## config.mk

```make
export PLATFORM = asap7
export DESIGN_NAME = uart_rx_frame
export DESIGN_NICKNAME = d
export VERILOG_FILES = /design/src/rtl/uart_pkg.sv /design/src/rtl/uart_baud_tick.sv /design/src/rtl/uart_rx_frame.sv
export SDC_FILE = /design/constraint.sdc
export NUM_CORES = 1
export LEC_CHECK = 0
export ABC_AREA = 1
export BUFFER_PORTS_ARGS = -buffer_cell BUFx2_ASAP7_75t_R
export CAP_MARGIN = 25
export CORE_MARGIN = 1
export CORE_UTILIZATION = 40
export CORNER = TC
export DETAILED_ROUTE_END_ITERATION = 8
export GPL_TIMING_DRIVEN = 0
export PLACE_DENSITY = 0.6
export SLEW_MARGIN = 20
export SYNTH_ARGS = -nofsm -noshare
export SYNTH_HDL_FRONTEND = slang
export SYNTH_SLANG_ARGS = --single-unit
```

## constraint.sdc

```tcl
# times in ps, capacitances in fF
create_clock -name clk -period 465 [get_ports clk]
set_input_delay 69.75 -clock clk [delete_from_list [all_inputs] [get_ports clk]]
set_output_delay 69.75 -clock clk [all_outputs]
set_load 2 [all_outputs]
```

## src/rtl/uart_pkg.sv

```systemverilog
// Shared UART definitions used by the receiver and transmitter: baud divisors, line-control
// field positions, the frame state enum and small decode/parity helpers.
package uart_pkg;

  // Clocks per 16x sample tick at 18.432 MHz.
  localparam logic [6:0] DIV_9600   = 7'd120;
  localparam logic [6:0] DIV_19200  = 7'd60;
  localparam logic [6:0] DIV_38400  = 7'd30;
  localparam logic [6:0] DIV_115200 = 7'd10;

  localparam int LCR_WLEN_LSB = 0;
  localparam int LCR_STOP2    = 2;
  localparam int LCR_PAR_EN   = 3;
  localparam int LCR_PAR_EVEN = 4;

  typedef enum logic [2:0] {
    ST_IDLE   = 3'd0,
    ST_START  = 3'd1,
    ST_DATA   = 3'd2,
    ST_PARITY = 3'd3,
    ST_STOP   = 3'd4,
    ST_BREAK  = 3'd5
  } uart_state_e;

  function automatic logic [6:0] baud_div(input logic [1:0] sel);
    case (sel)
      2'b00:   return DIV_9600;
      2'b01:   return DIV_19200;
      2'b10:   return DIV_38400;
      2'b11:   return DIV_115200;
      default: return DIV_115200;
    endcase
  endfunction

  function automatic logic [3:0] word_len(input logic [1:0] wl);
    case (wl)
      2'b00:   return 4'd8;
      2'b01:   return 4'd7;
      2'b10:   return 4'd6;
      2'b11:   return 4'd5;
      default: return 4'd8;
    endcase
  endfunction

  // acc is the XOR of the data bits; even parity expects acc^par == 0, odd expects 1.
  function automatic logic parity_error(input logic acc, input logic par_bit, input logic even);
    return even ? (acc ^ par_bit) : ~(acc ^ par_bit);
  endfunction

endpackage

```

## src/rtl/uart_baud_tick.sv

```systemverilog
// 16x oversampling tick generator: one-cycle tick every baud_div(baud_sel) clocks while enabled,
// restarted by clear so the first tick lands a full divisor after the clear.
module uart_baud_tick
  import uart_pkg::*;
(
  input  logic       clk,
  input  logic       rst,
  input  logic [1:0] baud_sel,
  input  logic       enable,
  input  logic       clear,
  output logic       tick
);

  logic [6:0] div_s;
  logic [6:0] cnt_r;
  logic       tick_r;

  assign div_s = baud_div(baud_sel);
  assign tick  = tick_r;

  // Divisor counter; tick_r is raised one clock early so it is valid in the cycle the count wraps.
  always_ff @(posedge clk or negedge rst) begin
    if (!rst) begin
      cnt_r  <= 7'd0;
      tick_r <= 1'b0;
    end else if (clear || !enable) begin
      cnt_r  <= 7'd0;
      tick_r <= 1'b0;
    end else if (cnt_r == (div_s - 7'd1)) begin
      cnt_r  <= 7'd0;
      tick_r <= 1'b0;
    end else begin
      cnt_r  <= cnt_r + 7'd1;
      tick_r <= (cnt_r == (div_s - 7'd2));
    end
  end

endmodule

```

## src/rtl/uart_rx_frame.sv

```systemverilog
// UART receiver: synchronises rx_serial, oversamples 16x and deframes start/data/parity/stop
// according to the line-control word latched at the start edge.
module uart_rx_frame
  import uart_pkg::*;
#(
  parameter int CLK_FREQ_HZ = 18432000,
  parameter int OVERSAMPLE  = 16,
  parameter int SYNC_STAGES = 2
) (
  input  logic       clk,
  input  logic       rst,
  input  logic [1:0] baud_sel,
  input  logic [4:0] line_control_reg,
  input  logic       rx_serial,
  output logic [7:0] data_received,
  output logic       data_corrupted_flag,
  output logic       active_flag_rx,
  output logic       transmission_done_flag
);

  localparam logic [3:0] MID_TICK  = 4'(OVERSAMPLE / 2 - 1);
  localparam logic [3:0] LAST_TICK = 4'(OVERSAMPLE - 1);

  if (CLK_FREQ_HZ != 18432000 || OVERSAMPLE != 16 || SYNC_STAGES < 2) begin : g_cfg_check
    $error("uart_rx_frame: divisor table only valid for 18.432 MHz, 16x, >=2 sync stages");
  end

  logic [SYNC_STAGES-1:0] sync_r;
  logic                   rx_prev_r;
  uart_state_e            state_r;
  logic [1:0]             baud_r;
  logic [4:0]             lcr_r;
  logic [3:0]             os_cnt_r;
  logic [2:0]             bit_idx_r;
  logic                   stop_idx_r;
  logic [7:0]             data_r;
  logic                   par_acc_r;
  logic                   par_err_r;
  logic                   frame_err_r;
  logic [7:0]             data_received_r;
  logic                   corrupted_r;
  logic                   active_r;
  logic                   done_r;

  logic rx_s;
  logic fall_s;
  logic tick_s;
  logic tick_en_s;
  logic sample_s;
  logic last_data_s;
  logic last_stop_s;
  logic frame_end_s;
  logic start_s;

  assign rx_s        = sync_r[SYNC_STAGES-1];
  assign fall_s      = rx_prev_r & ~rx_s;
  assign tick_en_s   = (state_r != ST_IDLE);
  assign sample_s    = tick_s & (os_cnt_r == MID_TICK);
  assign last_data_s = ({1'b0, bit_idx_r} == (word_len(lcr_r[LCR_WLEN_LSB +: 2]) - 4'd1));
  assign last_stop_s = ~lcr_r[LCR_STOP2] | stop_idx_r;
  assign frame_end_s = (state_r == ST_STOP) & sample_s & last_stop_s;
  // A start edge coinciding with frame end is honoured so back-to-back frames are not lost.
  assign start_s     = fall_s & ((state_r == ST_IDLE) | frame_end_s);

  assign data_received          = data_received_r;
  assign data_corrupted_flag    = corrupted_r;
  assign active_flag_rx         = active_r;
  assign transmission_done_flag = done_r;

  uart_baud_tick u_baud_tick (
    .clk      (clk),
    .rst      (rst),
    .baud_sel (baud_r),
    .enable   (tick_en_s),
    .clear    (start_s),
    .tick     (tick_s)
  );

  // Synchroniser, frame FSM, shift register, parity accumulator and registered outputs.
  always_ff @(posedge clk or negedge rst) begin
    if (!rst) begin
      sync_r          <= {SYNC_STAGES{1'b1}};
      rx_prev_r       <= 1'b1;
      state_r         <= ST_IDLE;
      baud_r          <= 2'b00;
      lcr_r           <= 5'd0;
      os_cnt_r        <= 4'd0;
      bit_idx_r       <= 3'd0;
      stop_idx_r      <= 1'b0;
      data_r          <= 8'd0;
      par_acc_r       <= 1'b0;
      par_err_r       <= 1'b0;
      frame_err_r     <= 1'b0;
      data_received_r <= 8'd0;
      corrupted_r     <= 1'b0;
      active_r        <= 1'b0;
      done_r          <= 1'b0;
    end else begin
      sync_r    <= {sync_r[SYNC_STAGES-2:0], rx_serial};
      rx_prev_r <= rx_s;
      done_r    <= 1'b0;

      if (tick_s) begin
        os_cnt_r <= (os_cnt_r == LAST_TICK) ? 4'd0 : os_cnt_r + 4'd1;
      end

      case (state_r)
        ST_IDLE: begin
          state_r <= ST_IDLE;
        end
        ST_START: begin
          if (sample_s) begin
            if (!rx_s) begin
              state_r   <= ST_DATA;
              active_r  <= 1'b1;
              bit_idx_r <= 3'd0;
            end else begin
              state_r <= ST_IDLE;
            end
          end
        end
        ST_DATA: begin
          if (sample_s) begin
            data_r[bit_idx_r] <= rx_s;
            par_acc_r         <= par_acc_r ^ rx_s;
            if (last_data_s) begin
              state_r    <= lcr_r[LCR_PAR_EN] ? ST_PARITY : ST_STOP;
              stop_idx_r <= 1'b0;
            end else begin
              bit_idx_r <= bit_idx_r + 3'd1;
            end
          end
        end
        ST_PARITY: begin
          if (sample_s) begin
            par_err_r <= parity_error(par_acc_r, rx_s, lcr_r[LCR_PAR_EVEN]);
            state_r   <= ST_STOP;
          end
        end
        ST_STOP: begin
          if (frame_end_s) begin
            data_received_r <= data_r;
            corrupted_r     <= par_err_r | frame_err_r | ~rx_s;
            done_r          <= 1'b1;
            active_r        <= 1'b0;
            state_r         <= rx_s ? ST_IDLE : ST_BREAK;
          end else if (sample_s) begin
            frame_err_r <= frame_err_r | ~rx_s;
            stop_idx_r  <= 1'b1;
          end
        end
        ST_BREAK: begin
          if (rx_s) begin
            state_r <= ST_IDLE;
          end
        end
        default: begin
          state_r <= ST_IDLE;
        end
      endcase

      // New frame: latch config and clear per-frame state, overriding the case above.
      if (start_s) begin
        state_r     <= ST_START;
        baud_r      <= baud_sel;
        lcr_r       <= line_control_reg;
        os_cnt_r    <= 4'd0;
        bit_idx_r   <= 3'd0;
        stop_idx_r  <= 1'b0;
        data_r      <= 8'd0;
        par_acc_r   <= 1'b0;
        par_err_r   <= 1'b0;
        frame_err_r <= 1'b0;
      end
    end
  end

endmodule

```

==> metrics.yaml, run 1 <==
clock_tree:
  cts_buffers: 5
  clk_latency_ps: 58
  root_buffer: "BUFx2"
  h-tree-depth: 2
  clk_pin_slew_ps: 44
  cts_tree: "built"
  cts_sinks: 51
  clk_path_buf_depth: 2
  cts_resized: 0
placed_design:
  placed_cells: 434
  io_buffers: 20
  dp_slack_ps: 149
  dp_hpwl_um: 489
  gp_congestion: 0.518
critical_path:
  endpoint_kind: "flop"
  critPathTopFamily: "simple AND/OR/NAND/NOR gates"
  critical_path.startpoint: "state_r[1]"
  timing.rr.start: "state_r[1]"
  r2r_cells: 8
  required_ps: 503
  r2r_slack_ps: 144
  crit_chain: "NAND3x2 -> NOR2x2 -> AOI21x1 -> NOR2x1 -> BUFx6f -> NOR2x2 -> OAI21x1 -> NOR2x1"
  critical_path_class: "reg -> reg"
  max_stage_delay_ps: 94
  worstReg2RegEnd: "u_baud_tick.cnt_r[2]"
  cp.depth: 8
  crit_fanout: 10
  crit_arrival_ps: 360
  crit_slowest_cell: "DFFASRHQNx1"
  crit_path_start_kind: "flop"
  path_buf_inv: 1
  crit_end: "u_baud_tick.cnt_r[2]"
yosys:
  synthTopCellsByCount: "DFFASRHQNx1 (51), NOR2x1 (42), INVx1 (41)"
  synth_top_area_share_pct: 46.5
  synth.most_common_cell: "DFFASRHQNx1"
  syn_area_per_cell_um2: 0.143
  ys_top_cells_by_area: "DFFASRHQNx1 (47%), NOR2x1 (8.8%), AO21x1 (5.9%)"
  yosys_warnings: 1
  synth-async-reset-ratio_pct: 100
  synth_largest_area_cell: "DFFASRHQNx1"
  ys_seq_elements: 51
  synth_area_um2: 41.6
  synthFlopType: "DFFASRHQNx1"
  yosys.cell_types.count: 29
  seq_area_frac_synth_pct: 46.5
  synthCells: 290
grt:
  gr-max-usage-layer: "M2"
  track_usage_pct: 5.70
  m4_usage_pct: 1.50
  first_global_vias: 2372
  grt_max_degree: 52
  grt_overflow: 0
  grtUsagem2_pct: 14.2
  grt_pass1_wl_um: 1120
  grt_use_m3_pct: 10.7
final_layout:
  layout.cells.non_filler: 444
  drive_gt1_share_pct: 18.1
  nNetsFinal: 380
  area_growth_pct: 16.7
  num_antenna_cells: 0
sta:
  layout_setup_ws_ps: 144
  hold_viol_final: 0
  finalSetupViolations: 0
  worst_pin_slew_ps: 75.2
  final.period_utilization_pct: 69.1
  fmax_mhz: 3110
  setup-tns-final_ps: 0
  finalClockSkew_ps: 6.17
  slew_viol_final: 0
  slew_headroom_pct: 76.5
  min_period_ps: 321
  rsz0062_at_grt: "false"
floorplan:
  core_um2: 101
  die_y_um: 12.2
  ios: 21
  num_rows: 37
  die_w_um: 12.2
  initial_core_util_pct: 41.0
  die_area_um2: 149
power_and_ir_drop:
  p_per_area_nw_per_um2: 6570
  p_leak_uw: 0.0322
  max-vdd-ir-drop_mv: 2.05
routing:
  avgRoutedWirePerCell_um: 1.47
  num_vias: 2580
  ant_nets: 0
  wl_um: 654
  drt-pass1-iter-count: 2
  drtIter0Drc: 49
  drc: 0
  post_drt_via_cell_ratio: 5.81
hold_path:
  min-delay-path-class: "in -> async"
status:
  status: "finished clean"
flow_run:
  drv_cap: 0
## kinds of logic (layout without fill, tap and decap cells)
family                 count (synthesis)  after routing  synth area share [%]
buffers and inverters                 54             84                  6.91
AND/OR/NAND/NOR                      110            110                  25.9
XOR/XNOR                               9              9                  3.47
flip-flops                            51             51                  46.5
other                                  1             51                 0.105
AO/OA/AOI/OAI                         65             65                  17.1
## registers in the layout, indices dropped and copies added, names as in the netlist, 3 cells and up
| signal | count |
|---|---|
| lcr_r | 5 |
| data_r | 8 |
| data_received | 8 |
| os_cnt_r | 4 |
| u_baud_tick.cnt_r | 7 |
| bit_idx_r | 3 |
| state_r | 3 |
## final cells by class
class	instances	area, µm²
fillers	603	52.9
flip-flops and latches	51	19.3
multi-input cells	184	19.3
tie cells	51	2.23
well taps	74	2.16
repair buffers	23	2.06
inverters	43	1.91
plain buffers	11	0.962
clock buffers	5	0.365
clock inverters	2	0.160
## layer usage
metal  routed length, µm  part of all wire [%]  vias to the layer above
M1                     -                     -                     1036
M2                   296                    45                     1444
M3                   308                    47                       86
M4                    32                   4.9                       14
M5                    16                   2.4                        0
M6                     0                     0                        0
M7                     0                     0                        -
## through the flow
step | util, % | area, µm² | hold slack, ps | power (µW)
CTS | 47.2 | 47.9 | 1.42 | 320
detailed placement | 46.7 | 47.4 | 47.4 | 268
finish | 47.8 | 48.5 | 7.94 | 318
floorplan | - | 43.7 | 43.1 | 251
global placement | 46.7 | 47.4 | 47.2 | 266
global route | 47.8 | 48.5 | 4.34 | 334
## cell usage in the layout (no fill, tap or decap), drive strengths merged
master,synthesis,final
DFFASRHQN,51,51
TIEHI,1,51
NOR2,45,45
INV,43,45
BUF,11,39
NAND2,29,29
AO21,28,28
OAI21,15,15
AND3,11,11
OAI22,9,9
NAND3,8,8
AND2,6,6
OR3,5,5
XOR2,5,5
AOI21,4,4
XNOR2,4,4
OA21,3,3
AO32,3,3
OR4,3,3
NOR3,2,2
AOI22,2,2
AOI211,1,1
OR2,1,1
## report_power, final
group / total [µW] / internal (µW) / switching [µW]
logic: 142 / 54.2 / 87.3
clock network: 53.8 / 13.1 / 40.7
registers: 123 / 107 / 16.4
## repair_timing
action,in CTS,in global routing
setup buffers,0,0
hold buffers,0,1
endpoints found under the hold margin,0,1
## worst min path at each step
| stage | end | slack (ps) | start | depth (start not counted) |
|---|---|---|---|---|
| 2_1_floorplan | rx_prev_r | 43 | rst | 0 |
| 3_3_place_gp | sync_r[1] | 47 | sync_r[0] | 1 |
| 3_5_place_dp | sync_r[1] | 47 | sync_r[0] | 1 |
| 4_1_cts | sync_r[0] | 1 | rx_serial | 1 |
| 5_1_grt | bit_idx_r[0] | 4 | rst | 1 |
| 6_report | bit_idx_r[0] | 8 | rst | 1 |
Note: power is estimated with default switching activity, not from simulation.
==> inputs of run 2 (changes only) <==
--- a/config.mk
+++ b/config.mk
@@ -13,7 +13,7 @@
 export CORNER = TC
 export DETAILED_ROUTE_END_ITERATION = 8
 export GPL_TIMING_DRIVEN = 0
-export PLACE_DENSITY = 0.6
+export PLACE_DENSITY = 0.62
 export SLEW_MARGIN = 20
 export SYNTH_ARGS = -nofsm -noshare
 export SYNTH_HDL_FRONTEND = slang
==> constraint.sdc (replaced) <==
# times in ps, capacitances in fF
create_clock -name clk -period 271 [get_ports clk]
set_input_delay 40.65 -clock clk [delete_from_list [all_inputs] [get_ports clk]]
set_output_delay 40.65 -clock clk [all_outputs]
set_load 2 [all_outputs]
==> metrics.yaml, run 2 (synthesized netlist as in run 1, its figures left out) <==
sta:
  setup-tns-final_ps: -90.6
  finalSetupViolations: 23
  fmax_mhz: 3600
  worst_pin_slew_ps: 74.8
  min_period_ps: 278
  rsz0062_at_grt: "true"
  slew_viol_final: 0
  hold_viol_final: 0
  final.period_utilization_pct: 103
  layout_setup_ws_ps: -7.01
  slew_headroom_pct: 76.6
  finalClockSkew_ps: 5.66
clock_tree:
  clk_latency_ps: 59
  clk_pin_slew_ps: 46
  h-tree-depth: 2
  root_buffer: "BUFx2"
  cts_sinks: 51
  cts_buffers: 5
  clk_path_buf_depth: 2
  cts_tree: "built"
hold_path:
  whs_endpoint: "sync_r[0]"
  hp-start: "rx_serial"
  holdPathStages: 3
  min-delay-path-class: "in -> reg"
final_layout:
  area_growth_pct: 25.9
  fill_cells: 578
  stdcell_area_um2: 52.3
  nNetsFinal: 418
  ff_latch_area_um2: 19.3
  drive_gt1_share_pct: 27.9
  num_antenna_cells: 0
  mostFrequentLayoutCells: "DFFASRHQNx1 (51), TIEHIx1 (51), BUFx2 (46)"
  multiInputGateArea_um2: 19.6
  final_util_pct: 51.6
routing:
  drt-pass1-iter-count: 3
  post_drt_via_cell_ratio: 5.71
  num_vias: 2759
  avgRoutedWirePerCell_um: 1.44
  wl_um: 694
  ant_nets: 0
  drc: 0
  drtIter0Drc: 39
floorplan:
  core_um2: 101
  die_area_um2: 149
  die_w_um: 12.2
  die_y_um: 12.2
  initial_core_util_pct: 41.0
  num_rows: 37
  ios: 21
placed_design:
  gp_congestion: 0.511
  dp_hpwl_um: 479
  placed_area_um2: 47.4
  io_buffers: 20
  dp_slack_ps: -40.6
critical_path:
  worstReg2RegEnd: "par_err_r"
  timing.rr.start: "os_cnt_r[0]"
  crit_fanout: 6
  required_ps: 310
  crit_arrival_ps: 317
  critical_path_class: "reg -> reg"
  crit_path_start_kind: "flop"
  endpoint_kind: "flop"
  r2r_cells: 9
  r2r_slack_ps: -7
status:
  status: "complete, but fails checks"
  violations: "setup timing"
grt:
  grt_pass1_wl_um: 1160
  track_usage_pct: 5.92
  grt_max_degree: 52
  first_global_vias: 2614
  grt_overflow: 0
power_and_ir_drop:
  p_leak_uw: 0.0387
  p_per_area_nw_per_um2: 11600
  max-vdd-ir-drop_mv: 3.72
flow_run:
  drv_cap: 0
-- run 2: worst max path at each step --
stage | startpoint | to | cells past startpoint
final | os_cnt_r[0] | par_err_r | 9
after global routing | os_cnt_r[0] | u_baud_tick.cnt_r[2] | 9
after CTS | os_cnt_r[1] | u_baud_tick.cnt_r[2] | 9
after detailed placement | state_r[1] | u_baud_tick.cnt_r[2] | 8
after global placement | state_r[1] | u_baud_tick.cnt_r[2] | 8
after floorplan | state_r[1] | u_baud_tick.cnt_r[1] | 8
-- run 2: stage by stage --
step,hold slack [ps],std cells,total power (µW)
finish,6.80,483,609
floorplan,14.0,340,431
global route,2.38,483,635
CTS,5.09,468,594
detailed placement,46.1,434,459
global placement,46.0,434,457
-- run 2: layout make-up --
| type | count | share of cell area [%] |
|---|---|---|
| multi-input cells | 184 | 37.5 |
| flip-flops and latches | 51 | 37.0 |
| repair buffers | 61 | 10.1 |
| tie cells | 51 | 4.26 |
| well taps | 74 | 4.12 |
| inverters | 43 | 3.79 |
| plain buffers | 11 | 1.87 |
| clock buffers | 7 | 1.23 |
| clock inverters | 1 | 0.167 |
-- run 2: critical path, cell delays in order, from the launching register on --
cell         delay (ps)
DFFASRHQNx1          75
NOR2x1               25
NAND2x2              19
NOR2x2               18
AOI21x1              19
NOR2x1               17
BUFx6f               25
INVx1                27
NAND2x1              16
OAI22x1              13
-- run 2: routing by layer --
metal | GRT usage (%) | up-vias | routed length, µm
M1 | - | 1113 | -
M2 | 14.0 | 1542 | 291
M3 | 11.9 | 89 | 350
M4 | 1.60 | 15 | 37
M5 | 1.35 | 0 | 14
M6 | 0 | 0 | 0
M7 | 0 | - | 0
-- run 2: what timing repair did --
| action | CTS | global route |
|---|---|---|
| hold buffers | 9 | 4 |
| resized for setup | 10 | 2 |
| endpoints found under the setup margin | 38 | 36 |
| pin swaps | 5 | 9 |
| setup buffers | 17 | 9 |
| endpoints found under the hold margin | 8 | 14 |
-- run 2: where the power goes --
part           switching [µW]  total, µW  internal, µW
Combinational             163        287           124
Clock                    71.7        111          39.8
Sequential               26.9        210           183
Total                     261        609           347
==> inputs of run 3 (changes only) <==
--- a/config.mk
+++ b/config.mk
@@ -14,6 +14,7 @@
 export DETAILED_ROUTE_END_ITERATION = 8
 export GPL_TIMING_DRIVEN = 0
 export PLACE_DENSITY = 0.62
+export RECOVER_POWER = 100
 export SLEW_MARGIN = 20
 export SYNTH_ARGS = -nofsm -noshare
 export SYNTH_HDL_FRONTEND = slang
==> metrics.yaml, run 3 (synthesized netlist as in run 1, its figures left out) <==
status:
  status: "complete, but fails checks"
  violations: "setup timing"
floorplan:
  initial_core_util_pct: 41.0
  ios: 21
  die_y_um: 12.2
  die_w_um: 12.2
  core_um2: 101
  die_area_um2: 149
  num_rows: 37
power_and_ir_drop:
  p_sw_share_pct: 42.9
  pwr-share-seq_pct: 34.7
  p_int_uw: 346
  max-vdd-ir-drop_mv: 3.70
  power.total_uw: 606
  p_per_area_nw_per_um2: 11700
  p_switching_uw: 260
  combPwrFrac_pct: 47.1
  pwr-share-clk_pct: 18.3
  p_leak_uw: 0.0380
sta:
  hold_slack_ps: 7.58
  fmax_mhz: 3590
  finalClockSkew_ps: 5.61
  setup-tns-final_ps: -87.9
  worst_pin_slew_ps: 89.5
  slew_viol_final: 0
  layout_setup_ws_ps: -7.19
  hold_viol_final: 0
  final.period_utilization_pct: 103
  rsz0062_at_grt: "true"
  finalSetupViolations: 23
  slew_headroom_pct: 72.0
  min_period_ps: 278
placed_design:
  dp_hpwl_um: 479
  io_buffers: 20
  gp_congestion: 0.511
  dp_slack_ps: -40.6
critical_path:
  endpoint_kind: "flop"
  crit_arrival_ps: 317
  r2r_cells: 9
  critical_path_class: "reg -> reg"
  crit_fanout: 6
  crit_path_start_kind: "flop"
  required_ps: 309
routing:
  avgRoutedWirePerCell_um: 1.43
  post_drt_via_cell_ratio: 5.68
  drtIter0Drc: 20
  drc: 0
  num_vias: 2742
  ant_nets: 0
  wl_um: 693
  drt-pass1-iter-count: 3
grt:
  grt_overflow: 0
  grt_max_degree: 52
  track_usage_pct: 5.92
  first_global_vias: 2614
  grt_pass1_wl_um: 1160
hold_path:
  min-delay-path-class: "in -> reg"
  holdPathStages: 3
clock_tree:
  cts_buffers: 5
  clk_pin_slew_ps: 46
  clk_latency_ps: 58
  cts_tree: "built"
  h-tree-depth: 2
  root_buffer: "BUFx2"
  clk_path_buf_depth: 2
  cts_sinks: 51
final_layout:
  nNetsFinal: 418
  num_antenna_cells: 0
  final_util_pct: 51.2
  mostFrequentLayoutCells: "DFFASRHQNx1 (51), TIEHIx1 (51), BUFx2 (48)"
  area_growth_pct: 25.1
  drive_gt1_share_pct: 27.9
  fill_cells: 580
flow_run:
  drv_cap: 0
-- run 3: changes by cell type in the layout (fill, tap and decap cells not counted) --
cell     change
BUFx2        +2
BUFx12       -1
BUFx12f      -1
-- run 3: final timing paths --
kind | from | endpoint | slack [ps]
hold reg to reg | sync_r[0] | sync_r[1] | 45
setup reg to reg | os_cnt_r[0] | par_err_r | -7
hold / removal | rx_serial | sync_r[0] | 8
min in group asynchronous | rst | sync_r[0] | 15
max in group asynchronous | rst | u_baud_tick.cnt_r[5] | 115
setup / recovery | os_cnt_r[0] | par_err_r | -7
-- run 3: power by group through the flow --
stage          clock network, µW  registers [µW]  logic [µW]
2_1_floorplan                  0             215         216
3_3_place_gp                   0             218         239
6_report                     111             210         285
3_5_place_dp                   0             218         241
5_1_grt                      120             212         301
4_1_cts                      114             211         270
-- run 3: layout make-up --
class / instances / area [µm²] / area share, %
clock buffers: 7 / 0.642 / 1.23
flip-flops and latches: 51 / 19.3 / 37.2
tie cells: 51 / 2.23 / 4.29
inverters: 43 / 1.98 / 3.82
multi-input cells: 184 / 19.6 / 37.7
repair buffers: 61 / 4.94 / 9.51
well taps: 74 / 2.16 / 4.15
clock inverters: 1 / 0.0875 / 0.168
plain buffers: 11 / 0.977 / 1.88
-- run 3: repair_timing --
action                                  4_1_cts  5_1_grt
gates cloned                                  0        0
gates resized for setup                      10        2
setup buffers                                17        9
hold buffers                                  9        4
pin swaps                                     5        9
endpoints found under the hold margin         8       14
endpoints found under the setup margin       38       36
-- run 3: critical path, cell delays in order, from the launching register on --
cell	delay [ps]
DFFASRHQNx1	75
NOR2x1	25
NAND2x2	19
NOR2x2	18
AOI21x1	19
NOR2x1	17
BUFx6f	25
INVx1	27
NAND2x1	16
OAI22x1	13
-- run 3: routing by layer --
metal / vias up / routed length [µm] / part of all wire [%] / global-route usage, %
M3: 93 / 347 / 50 / 11.9
M1: 1113 / - / - / -
M6: 0 / 0 / 0 / 0
M2: 1521 / 289 / 42 / 14.0
M4: 15 / 41 / 5.9 / 1.60
M7: - / 0 / 0 / 0
M5: 0 / 14 / 2.0 / 1.35
-- run 3: metrics by stage --
| step | area (µm²) | std cells |
|---|---|---|
| floorplan | 43.7 | 340 |
| detailed placement | 47.4 | 434 |
| finish | 52.0 | 483 |
| global placement | 47.4 | 434 |
| CTS | 50.7 | 468 |
| global route | 52.0 | 483 |
